==> config.mk <==
export PLATFORM = asap7
export DESIGN_NAME = scalar_fetch_unit
export DESIGN_NICKNAME = d
export VERILOG_FILES = /design/src/rtl/scalar_fetch_unit.sv
export SDC_FILE = /design/constraint.sdc
export NUM_CORES = 1
export LEC_CHECK = 0
export BUFFER_PORTS_ARGS = -buffer_cell BUFx2_ASAP7_75t_R
export CORE_MARGIN = 0.75
export CORE_UTILIZATION = 55
export CORNER = WC
export CTS_CLUSTER_SIZE = 10
export DETAILED_ROUTE_END_ITERATION = 8
export PLACE_DENSITY_LB_ADDON = 0.1
export SKIP_LAST_GASP = 1
export SYNTH_ARGS = -nofsm -noshare
export SYNTH_HDL_FRONTEND = slang
export SYNTH_SLANG_ARGS = --single-unit
==> constraint.sdc <==
# times in ps, capacitances in fF
create_clock -name clock -period 840 [get_ports clock]
set_input_delay 42 -clock clock [delete_from_list [all_inputs] [get_ports clock]]
set_output_delay 42 -clock clock [all_outputs]
set_load 5 [all_outputs]
==> src/rtl/scalar_fetch_unit.sv <==
// scalar_fetch_unit: one-outstanding instruction fetch sequencer in front of Program_Counter.
// Buffers {pc, instr} pairs for scalar decode and handles branch redirects from the ALU.
module scalar_fetch_unit #(
    parameter int                ADDR_W     = 8,
    parameter int                INSTR_W    = 32,
    parameter int                FIFO_DEPTH = 4,
    parameter logic [ADDR_W-1:0] RESET_PC   = '0
) (
    input  logic               clock,
    input  logic               reset,
    input  logic [ADDR_W-1:0]  PC_OUT,
    output logic               SET_PC,
    output logic [ADDR_W-1:0]  PC_IN,
    input  logic               BRANCH_TAKEN,
    input  logic [ADDR_W-1:0]  BRANCH_TARGET,
    output logic               IMEM_REQ,
    output logic [ADDR_W-1:0]  IMEM_ADDR,
    input  logic               IMEM_ACK,
    input  logic [INSTR_W-1:0] IMEM_RDATA,
    output logic               INSTR_VALID,
    output logic [INSTR_W-1:0] INSTR_DATA,
    output logic [ADDR_W-1:0]  INSTR_PC,
    input  logic               INSTR_READY
);

    localparam int PTR_W = $clog2(FIFO_DEPTH);
    localparam int CNT_W = PTR_W + 1;

    typedef enum logic [1:0] {
        SETTLE,
        REQ,
        DISCARD
    } state_t;

    state_t             state;
    logic [INSTR_W-1:0] fifo_data [FIFO_DEPTH];
    logic [ADDR_W-1:0]  fifo_pc   [FIFO_DEPTH];
    logic [PTR_W-1:0]   rd_ptr;
    logic [PTR_W-1:0]   wr_ptr;
    logic [CNT_W-1:0]   count;
    logic [CNT_W-1:0]   count_after_pop;
    logic               push;
    logic               pop;
    logic               can_issue;

    assign INSTR_VALID     = (count != '0);
    assign INSTR_DATA      = fifo_data[rd_ptr];
    assign INSTR_PC        = fifo_pc[rd_ptr];
    assign pop             = INSTR_VALID & INSTR_READY & ~BRANCH_TAKEN;
    assign push            = (state == REQ) & IMEM_ACK & ~BRANCH_TAKEN;
    assign count_after_pop = count - CNT_W'(pop);
    assign can_issue       = count_after_pop < CNT_W'(FIFO_DEPTH);

    // A request waits while SET_PC is high so PC_OUT has picked up the new PC before it is latched.
    always_ff @(posedge clock) begin
        if (reset) begin
            state     <= SETTLE;
            SET_PC    <= 1'b1;
            PC_IN     <= RESET_PC;
            IMEM_REQ  <= 1'b0;
            IMEM_ADDR <= '0;
        end else begin
            SET_PC <= 1'b0;
            case (state)
                SETTLE: begin
                    if (!BRANCH_TAKEN && !SET_PC && can_issue) begin
                        IMEM_ADDR <= PC_OUT;
                        IMEM_REQ  <= 1'b1;
                        state     <= REQ;
                    end
                end
                REQ: begin
                    if (IMEM_ACK) begin
                        IMEM_REQ <= 1'b0;
                        state    <= SETTLE;
                        if (!BRANCH_TAKEN) begin
                            SET_PC <= 1'b1;
                            PC_IN  <= IMEM_ADDR + ADDR_W'(4);
                        end
                    end else if (BRANCH_TAKEN) begin
                        state <= DISCARD;
                    end
                end
                DISCARD: begin
                    if (IMEM_ACK) begin
                        IMEM_REQ <= 1'b0;
                        state    <= SETTLE;
                    end
                end
                default: state <= SETTLE;
            endcase
            if (BRANCH_TAKEN) begin
                SET_PC <= 1'b1;
                PC_IN  <= BRANCH_TARGET;
            end
        end
    end

    // A redirect flushes the buffer and overrides any same-cycle pop or push.
    always_ff @(posedge clock) begin
        if (reset || BRANCH_TAKEN) begin
            rd_ptr <= '0;
            wr_ptr <= '0;
            count  <= '0;
        end else begin
            if (push) begin
                wr_ptr <= wr_ptr + PTR_W'(1);
            end
            if (pop) begin
                rd_ptr <= rd_ptr + PTR_W'(1);
            end
            count <= count + CNT_W'(push) - CNT_W'(pop);
        end
    end

    always_ff @(posedge clock) begin
        if (push) begin
            fifo_data[wr_ptr] <= IMEM_RDATA;
            fifo_pc[wr_ptr]   <= IMEM_ADDR;
        end
    end

endmodule
After elaboration in Yosys (flattened, before gate mapping)
Memories as Yosys holds them, arrays and structs flattened. A register that Yosys moved wholly into a read port is not among the register bits.
Index checks and enable logic that the tools add are counted.
{ "classes": {"n_mux": 19, "magnitude_cmp": 1, "eq_ne": 6, "n_addsub": 6, "n_reduce_logical": 16, "bitwise_logic": 5} }
{ "op_table": {"columns": ["cell", "count"], "rows": [
  ["two-way mux 8 bit", 3],
  ["two-way mux 2 bit", 8],
  ["adder 8 x 3 -> 8 bit, second input constant", 1],
  ["two-way mux 1 bit", 6],
  ["one-hot mux 2 bit (3 select lines)", 1],
  ["AND reduction 3 bit", 2],
  ["nonzero test 2 bit", 3],
  ["subtractor 3 x 1 -> 3 bit", 2],
  ["adder 2 x 1 -> 2 bit, second input constant", 2],
  ["bitwise AND 1 bit", 4],
  ["!= test 2 bit, second input constant", 2],
  ["AND reduction 2 bit", 2],
  ["OR reduction 2 bit", 2],
  ["adder 3 x 1 -> 3 bit", 1],
  ["< comparator 3 bit, second input constant", 1],
  ["!= test 3 bit, second input constant", 1],
  ["nonzero test 3 bit", 1],
  ["== test 2 x 1 -> 1 bit, second input constant", 1],
  ["== test 2 bit, second input constant", 1],
  ["logical AND 1 bit", 2],
  ["logical NOT 1 bit", 2],
  ["logical NOT 2 bit", 1],
  ["!= test 2 x 1 -> 1 bit, second input constant", 1],
  ["one-hot mux 1 bit (2 select lines)", 1],
  ["2 further kinds", 2]
]} }
{ "word_totals": {"mem_count": 2, "register_bits": 27, "word_cells": 63, "output_inout_bits": 59, "input_bits": 53, "ram_bits": 160} }
{ "memory_table": {"columns": ["name", "depth", "word_bits", "rd", "rd_ports_with_merged_regs", "wr", "line", "text"], "rows": [
  ["fifo_data", 4, 32, 1, 1, 1, "36", "logic [INSTR_W-1:0] fifo_data [FIFO_DEPTH];"],
  ["fifo_pc", 4, 8, 1, 1, 1, "37", "logic [ADDR_W-1:0] fifo_pc [FIFO_DEPTH];"]
]} }

Longest topological paths before layout
Gate-level depths: netlist of run 1.
{ "logic_depth": {"ltp_word": 8, "depth_mapped": 9, "depth_no_buf": 8} }

Worst setup path after synthesis of run 1
No wires, ideal clock.
{ "synth_timing": {"path_kind": "flip-flop to flip-flop", "start": "register count[0]", "end": "register count[2]", "slack_ps": 356.0, "synth_period_minus_slack_ps": 484.0, "setup_time_ps": 28.2, "t_required_ps": 811.8, "path_stages_with_launch": 9, "arrival_ps": 455.8, "n_path_buf": 0, "cell_sequence": "DFFHQNx1 -> NAND3x1 -> AND3x1 -> AND2x2 -> OAI21x1 -> FAx1 -> XOR2x2 -> XNOR2x2 -> AND2x2"} }
{ "synth_via": {"elab_chain_len": 4, "word_cells_on_any_way": 5, "classes_between": "add/sub: 2; bitwise: 2; reduce/logical: 1"} }
{ "synth_rtl": {"columns": ["item", "line", "text"], "rows": [
  ["start: declaration", "40", "logic [CNT_W-1:0] count;"],
  ["start signal: assignment", "112", "count <= count + CNT_W'(push) - CNT_W'(pop);"],
  ["nonzero test 3 bit", "46", "assign INSTR_VALID = (count != '0);"],
  ["net INSTR_VALID", "20", "output logic INSTR_VALID,"],
  ["bitwise AND 1 bit (2 in a row)", "49", "assign pop = INSTR_VALID & INSTR_READY & ~BRANCH_TAKEN;"],
  ["subtractor 3 x 1 -> 3 bit", "112", null]
]} }
The timed path passes the listed nets, and every way through them passes these cells.
A chain may end at the register's enable or synchronous reset.

==> impl_metrics.json, run 1 <==
{
  "worstHoldPathCells": 4,
  "crit_fanout": 50,
  "via_per_inst": 6.981,
  "hold_end": "fifo_data[0][4]",
  "yosysTopAreaCell": "DFFHQNx1",
  "maxSlewHeadroom": 0.1466,
  "clk_latency_ps": 127,
  "cts_root_buf": "BUFx4",
  "synth.cell_area_um2": 130.2,
  "crit_arrival_ps": 640,
  "routed_wl_mm": 2.604,
  "rr_startpoint": "state[1]",
  "cts_hold_buffers": 104,
  "maxCapViolations": 0,
  "clock_path_buffers": 2,
  "n_fill_cell": 1285,
  "p_leak_uw": 1.949,
  "status": "complete, no violations",
  "core_area_um2": 231.9,
  "r2r_cells": 4,
  "slew_violations": 0,
  "yosys_warnings": 1,
  "ys_seq_area_frac": 0.4233,
  "port_buffers": 111,
  "synth_nets": 1106,
  "drc": 0,
  "vias": 9410,
  "die_area_um2": 285.1,
  "area_growth_pct": 15.07,
  "grt_max_degree": 51,
  "synth_top_area_share": 0.4233,
  "final_common_cell": "BUFx2",
  "dp_hpwl_mm": 1.546,
  "hold_path.class": "input port to flop",
  "drtIter0Drc": 153,
  "start_util": 0.5614,
  "fin_nets": 1277,
  "fin_setup_tns_ps": 0,
  "final_area_um2": 149.8,
  "synth.area.top_cells": "DFFHQNx1 42%, AO21x1 12%, NOR2x1 5.0%, INVx1 4.6%, OA21x2 4.5%",
  "firstDrtPassIters": 4,
  "worstMarginPinSlew_ps": 273.1,
  "post-cts-setup-buffers": 0,
  "die_w_um": 16.89,
  "grt_overflow_total": 0,
  "timing.final.crit_share": 0.8119,
  "hp-start": "IMEM_RDATA[4]",
  "endpoint_kind": "output pin",
  "synth_seq_cells": 189,
  "rows": 56,
  "layout-drive-gt1-share": 0.3794,
  "hold_violations": 0,
  "io_pins": 112,
  "clock-sinks": 189,
  "gp_congestion": 0.5364,
  "period_minus_slack_ps": 682.0,
  "wire_per_inst_um": 1.932,
  "cts_buffers": 17,
  "grt_pass1_vias": 8476,
  "die_h_um": 16.89,
  "grt_usage": 0.1102,
  "setup_viol": 0,
  "clock_skew_ps": 8.836,
  "cts_tree": "done",
  "layout_common_cells": "240 x BUFx2, 186 x DFFHQNx1, 177 x AO21x1",
  "r2r_setup_slack_ps": 227,
  "ir_drop_mv": 1.435,
  "r2r_end": "fifo_data[3][7]",
  "clk_pin_slew_ps": 27,
  "max_clock_freq_mhz": 1466,
  "rsz0062_at_grt": "false",
  "postRouteAntennaNets": 0,
  "antenna_cells": 0,
  "htree_levels": 4,
  "cts-resized-gates": 0,
  "worstPathRequired_ps": 798,
  "grt_pass1_wl_mm": 4.074,
  "placed_cell_area_um2": 133.8,
  "startpoint_type": "flop",
  "path_class": "flop to output pin",
  "avgSynthCellArea_um2": 0.1238,
  "synth.distinct_cells": 36,
  "synthCells": 1052,
  "powerDensity_mw_per_mm2": 3466
}
==> synth_stat cells, drive strengths merged <==
| library cell | count |
|---|---|
| NAND2 | 58 |
| FA | 1 |
| AO32 | 3 |
| DFFHQN | 189 |
| AND3 | 50 |
| OA21 | 58 |
| AOI21 | 16 |
| BUF | 92 |
| XNOR2 | 4 |
| AND2 | 53 |
| XOR2 | 2 |
| AND5 | 4 |
| NOR2 | 76 |
| INV | 140 |
| AO22 | 2 |
| AO31 | 1 |
| OR5 | 1 |
| OAI21 | 4 |
| OR4 | 3 |
| OR2 | 9 |
| NAND3 | 2 |
| AO21 | 181 |
| AND4 | 8 |
| OR3 | 45 |
| OA211 | 50 |
==> report_power, final <==
group / internal (uW) / leakage [uW] / switching [uW]
sequential: 232 / 0.548 / 5.36
combinational: 46.0 / 1.28 / 49.9
clock: 97.2 / 0.117 / 86.7
==> state kept, by name, summed over array words and instances, names as in the netlist, named ones only <==
| register | flops |
|---|---|
| fifo_data | 128 |
| fifo_pc | 32 |
| IMEM_ADDR | 8 |
| PC_IN | 8 |
| count | 3 |
| rd_ptr | 2 |
| state | 2 |
| wr_ptr | 2 |
| IMEM_REQ | 1 |
| SET_PC | 1 |
==> layer usage <==
layer,up-vias,share of wire,routed length [um],GRT usage
M5,0,0.020,52,0.02515
M6,0,0,0,0
M2,5116,0.43,1117,0.2706
M7,-,0,0,0
M4,64,0.069,180,0.02132
M3,447,0.48,1253,0.2208
M1,3783,-,-,-
==> metrics by stage <==
| stage | total power (uW) | setup WS, ps | utilization | cells | hold slack, ps |
|---|---|---|---|---|---|
| after global routing | 531.3 | 140.2 | 0.6461 | 1348 | 0.6931 |
| after detailed placement | 335.1 | 242.7 | 0.5772 | 1197 | 81.50 |
| after floorplan | 313.3 | 356.0 | - | 1052 | 54.72 |
| after CTS | 520.0 | 168.9 | 0.6413 | 1333 | 0.3086 |
| final | 519.2 | 158.0 | 0.6461 | 1348 | 4.475 |
| after global placement | 334.9 | 245.6 | 0.5772 | 1197 | 80.68 |
==> cell type report <==
cell class | count | area, um^2 | share of cell area
Multi-Input combinational cell | 631 | 59.89 | 0.3998
Tap cell | 112 | 3.266 | 0.02180
Timing Repair Buffer | 244 | 17.95 | 0.1198
Sequential cell | 189 | 55.17 | 0.3683
Inverter | 140 | 6.240 | 0.04165
Clock inverter | 11 | 2.770 | 0.01849
Clock buffer | 21 | 4.520 | 0.03017
==> worst max-delay path by stage <==
stage / startpoint / to / slack [ps] / depth (start not counted)
after global routing: flop / INSTR_DATA[26] / 140 / 5
after floorplan: count[0] / count[2] / 356 / 8
after CTS: flop / INSTR_DATA[8] / 169 / 5
final: flop / INSTR_DATA[29] / 158 / 5
after global placement: state[1] / fifo_pc[3][0] / 246 / 4
after detailed placement: state[1] / fifo_data[3][13] / 243 / 4
==> logic make-up after synthesis <==
kind of cell | synth area share
compound gates | 0.2368
xor+xnor | 0.007392
fa+ha+maj | 0.001568
buf+inv | 0.1166
flops | 0.4233
simple gates | 0.2144
==> critical path, cell delays in order (launching register included) <==
cell and delay [ps]:
DFFHQNx3 199, BUFx5 118, NAND2x1 25, OA211x2 58, AO21x1 36, BUFx2 44
(Power assumes the default switching activity.)
==> run 2, diff against run 1 <==
clock period = 670 ps   (was 840 ps; I/O delays follow)
==> run 2 against run 1 <==
Register-to-register slack lost 84 ps. Critical path type unchanged. Flip-flop and latch count is the same. Largest power group unchanged. Clock power grew 17%.
==> impl_metrics.json, run 2 (same netlist as run 1, synthesis figures left out) <==
{
  "core_area_um2": 231.9,
  "die_area_um2": 285.1,
  "crit_slowest_cell": "DFFHQNx3",
  "largest_reg_flops": 128,
  "grt_max_degree": 56,
  "postRouteAntennaNets": 0,
  "firstDrtPassIters": 4,
  "fin_setup_tns_ps": 0,
  "slew_violations": 0,
  "largest_register": "fifo_data",
  "clock_path_buffers": 2,
  "reg.largest.list": "fifo_data x128, fifo_pc x32",
  "n_fill_cell": 1259,
  "drc": 0,
  "path_class": "flop to output pin",
  "cts_tree": "done",
  "maxCapViolations": 0,
  "crit_fanout": 55,
  "fin_nets": 1325,
  "cts_root_buf": "BUFx4",
  "vias": 9609,
  "htree_levels": 4,
  "endpoint_kind": "output pin",
  "grt_pass1_wl_mm": 4.262,
  "setup_viol": 0,
  "p_leak_uw": 2.005,
  "register_area_um2": 55.17,
  "grt_usage": 0.1148,
  "grt_pass1_vias": 9051,
  "worstPathRequired_ps": 637,
  "antenna_cells": 0,
  "max_clock_freq_mhz": 1688,
  "clock_skew_ps": 10.41,
  "dp_hpwl_mm": 1.529,
  "period_minus_slack_ps": 592.3,
  "clk_pin_slew_ps": 31,
  "die_h_um": 16.89,
  "rows": 56,
  "via_per_inst": 6.883,
  "startpoint_type": "flop",
  "post-cts-setup-buffers": 0,
  "gp_congestion": 0.5323,
  "maxSlewHeadroom": 0.1739,
  "crit_arrival_ps": 559,
  "clk_latency_ps": 128,
  "layout-drive-gt1-share": 0.4026,
  "layout_common_cells": "283 x BUFx2, 186 x DFFHQNx1, 177 x AO21x1",
  "port_buffers": 111,
  "drtIter0Drc": 193,
  "hold_path.class": "input port to flop",
  "area_growth_pct": 17.48,
  "clock-sinks": 189,
  "multi_input_area_um2": 59.89,
  "routed_wl_mm": 2.659,
  "die_w_um": 16.89,
  "ir_drop_mv": 1.762,
  "cts_buffers": 17,
  "rsz0062_at_grt": "false",
  "io_pins": 112,
  "hold_violations": 0,
  "timing.final.crit_share": 0.8841,
  "status": "complete, no violations",
  "max_stage_delay_ps": 155,
  "powerDensity_mw_per_mm2": 4162,
  "worstMarginPinSlew_ps": 264.4,
  "critical_path_buf_inv_count": 2,
  "final_common_cell": "BUFx2",
  "grt_overflow_total": 0,
  "wire_per_inst_um": 1.905,
  "start_util": 0.5614,
  "fin_util": 0.6596,
  "crit_family": "flip-flops",
  "crit_chain": "BUFx6f > NAND2x1 > OA211x2 > AO21x1 > BUFx2"
}
run 2: changes by cell type in the layout (fill, tap and decap cells not counted):
cell	before	now
BUFx2	240	283
INVx3	0	2
BUFx24	2	1
BUFx3	2	7
BUFx6f	0	2
BUFx10	17	16
BUFx5	3	1
run 2: path summary, 6_finish.rpt:
path | startpoint | end | slack [ps] | depth (start not counted)
min reg2reg | fifo_pc[1][6] | fifo_pc[1][6] | 81 | 1
max reg2reg | state[0] | fifo_data[0][28] | 143 | 5
max | flop | INSTR_DATA[24] | 78 | 5
min | PC_OUT[3] | IMEM_ADDR[3] | 7 | 4
run 2: worst reg2reg max path: stages, from the launching register on:
cell and delay (ps):
DFFHQNx1 119, INVx2 53, AND4x2 119, NAND2x1 107, BUFx6f 71, AO21x2 50
run 2: cell type report:
cell class	instances	area share
Clock buffer	19	0.02536
Clock inverter	13	0.01907
Inverter	140	0.04080
Multi-Input combinational cell	631	0.3916
Sequential cell	189	0.3607
Tap cell	112	0.02135
Timing Repair Buffer	292	0.1411
run 2: repair_timing:
item | CTS | global route
gates resized for setup | 0 | 0
endpoints found under the setup margin | 0 | 0
hold endpoints to repair | 150 | 8
hold buffers | 159 | 8
run 2: report_power, final:
group          leakage [uW]  internal, uW  total (uW)  switching, uW
clock                 0.105           106         215            109
sequential            0.548           291         298           6.74
combinational          1.35          59.2         123           62.6
run 2: routing by layer:
layer,vias up,track usage,wire length (um)
M7,-,0,0
M4,74,0.02921,224
M6,0,0,0
M5,0,0.02227,48
M3,473,0.2332,1299
M2,5183,0.2749,1086
M1,3879,-,-
run 2: through the flow:
step / cell area (um^2) / hold slack, ps / std cells / total power, uW / worst slack, ps
after global placement: 134.0 / 78.73 / 1197 / 419.0 / 164.7
after global routing: 152.9 / 0.1656 / 1396 / 651.9 / 58.67
after detailed placement: 134.0 / 78.97 / 1197 / 419.3 / 155.7
after floorplan: 130.2 / 46.22 / 1052 / 392.4 / 186.0
after CTS: 152.4 / 0.4454 / 1388 / 637.6 / 78.65
final: 152.9 / 6.500 / 1396 / 636.6 / 77.67
==> run 3, diff against run 2 <==
REMOVE_ABC_BUFFERS = 1   (was not set)
==> run 3 against run 2 <==
Worst setup slack worse by 49 ps. First-iteration DRC count is 0.52% lower. Sequential share of layout area is 0.13 points higher. Largest cell class unchanged. Wire length is 1.5% lower. Clock skew is 0.90 ps lower.
==> impl_metrics.json, run 3 (same netlist as run 1, synthesis figures left out) <==
{
  "multi_input_area_um2": 59.89,
  "setup_viol": 0,
  "endpoint_kind": "output pin",
  "p_leak_uw": 2.026,
  "slew_violations": 0,
  "reg.largest.list": "fifo_data x128, fifo_pc x32",
  "htree_levels": 4,
  "vias": 9569,
  "clock_path_buffers": 2,
  "gp_congestion": 0.5215,
  "grt_pass1_wl_mm": 4.191,
  "layout_setup_ws_ps": 28.62,
  "crit_fanout": 40,
  "wl_m4_um": 263,
  "cts_buffers": 17,
  "grt_overflow_total": 0,
  "hold_end": "fifo_data[3][16]",
  "via_per_inst": 6.850,
  "fin_nets": 1326,
  "n_fill_cell": 1299,
  "maxCapViolations": 0,
  "r2r_end": "fifo_data[1][12]",
  "rows": 56,
  "die_area_um2": 285.1,
  "final_area_um2": 152.4,
  "powerDensity_mw_per_mm2": 4255,
  "worstPathRequired_ps": 637,
  "wl_m2_mm": 1.061,
  "core_area_um2": 231.9,
  "max_clock_freq_mhz": 1559,
  "grt_max_degree": 44,
  "r2r_cells": 6,
  "clk_latency_ps": 128,
  "largest_reg_flops": 128,
  "start_util": 0.5614,
  "firstDrtPassIters": 4,
  "placed_cell_area_um2": 134.3,
  "rsz0062_at_grt": "false",
  "path_class": "flop to output pin",
  "grt_pass1_vias": 8788,
  "drc": 0,
  "postRouteAntennaNets": 0,
  "cts-resized-gates": 0,
  "register_area_um2": 55.17,
  "startpoint_type": "flop",
  "crit_arrival_ps": 608,
  "cts_tree": "done",
  "io_pins": 112,
  "wire_per_inst_um": 1.875,
  "antenna_cells": 0,
  "die_h_um": 16.89,
  "hp-start": "IMEM_RDATA[16]",
  "clock_skew_ps": 9.515,
  "worstMarginPinSlew_ps": 231.6,
  "port_buffers": 111,
  "hold_path.class": "input port to flop",
  "status": "complete, no violations",
  "dp_hpwl_mm": 1.534,
  "clock-sinks": 189,
  "cts_hold_buffers": 159,
  "pre_cts_ws_ps": 159.1,
  "area_growth_pct": 17.07,
  "largest_register": "fifo_data",
  "ir_drop_mv": 1.691,
  "die_w_um": 16.89,
  "power_uw": 648.4,
  "rr_startpoint": "state[1]",
  "wl_m3_mm": 1.246,
  "cts_root_buf": "BUFx4",
  "layout-drive-gt1-share": 0.4031,
  "hold_violations": 0,
  "timing.final.crit_share": 0.9573,
  "period_minus_slack_ps": 641.4,
  "maxSlewHeadroom": 0.2764,
  "r2r_setup_slack_ps": 143,
  "clk_pin_slew_ps": 28,
  "final_common_cell": "BUFx2",
  "grt_usage": 0.1138,
  "worstHoldPathCells": 4,
  "drtIter0Drc": 192,
  "layout_common_cells": "282 x BUFx2, 186 x DFFHQNx1, 177 x AO21x1",
  "post-cts-setup-buffers": 0,
  "routed_wl_mm": 2.619
}
==> run 3: changes by cell type in the layout (fill, tap and decap cells not counted), sizes merged <==
cell,before,now
INV,146,148
CKINVDC,7,2
BUF,311,315
==> run 3: per-stage QoR <==
| step | util | TNS [ps] | hold slack [ps] | cells |
|---|---|---|---|---|
| 6_report | 0.6573 | 0 | 2.811 | 1397 |
| 5_1_grt | 0.6573 | 0 | 0.1268 | 1397 |
| 4_1_cts | 0.6560 | 0 | 0.9088 | 1393 |
| 3_5_place_dp | 0.5792 | 0 | 78.86 | 1202 |
| 3_3_place_gp | 0.5792 | 0 | 78.53 | 1202 |
| 2_1_floorplan | - | -20265 | 46.23 | 960 |
==> run 3: worst max-delay path by stage <==
stage / start / end / cells after the start
global route: flop / INSTR_PC[6] / 4
finish: flop / INSTR_PC[6] / 4
detailed placement: state[1] / count[2] / 8
floorplan: flop / INSTR_DATA[0] / 2
CTS: flop / INSTR_PC[6] / 4
global placement: state[1] / count[2] / 8
==> run 3: layout make-up <==
class                   count  share of cell area
clock buffers              22             0.03100
clock inverters            10            0.009758
inverters                 140             0.04095
multi-input cells         631              0.3930
flip-flops and latches    189              0.3620
well taps                 112             0.02143
repair buffers            293              0.1419
==> run 3: worst max-delay path: stages, from the launching register on <==
cell,delay [ps]
DFFHQNx2,148
INVx2,124
OA211x2,109
AO21x1,43
BUFx2,47
==> run 3: where the power goes <==
group          switching [uW]  leakage (uW)  internal (uW)  total [uW]
clock                     103         0.117            125         228
combinational            62.5          1.36           58.8         123
sequential               6.60         0.548            291         298
total                     172          2.03            474         648
==> run 3: metal layers <==
layer / track usage / vias up / part of all wire
M4: 0.02783 / 67 / 0.10
M1: - / 3881 / -
M3: 0.2274 / 562 / 0.48
M2: 0.2788 / 5059 / 0.41
M5: 0.02155 / 0 / 0.018
M7: 0 / - / 0
M6: 0 / 0 / 0
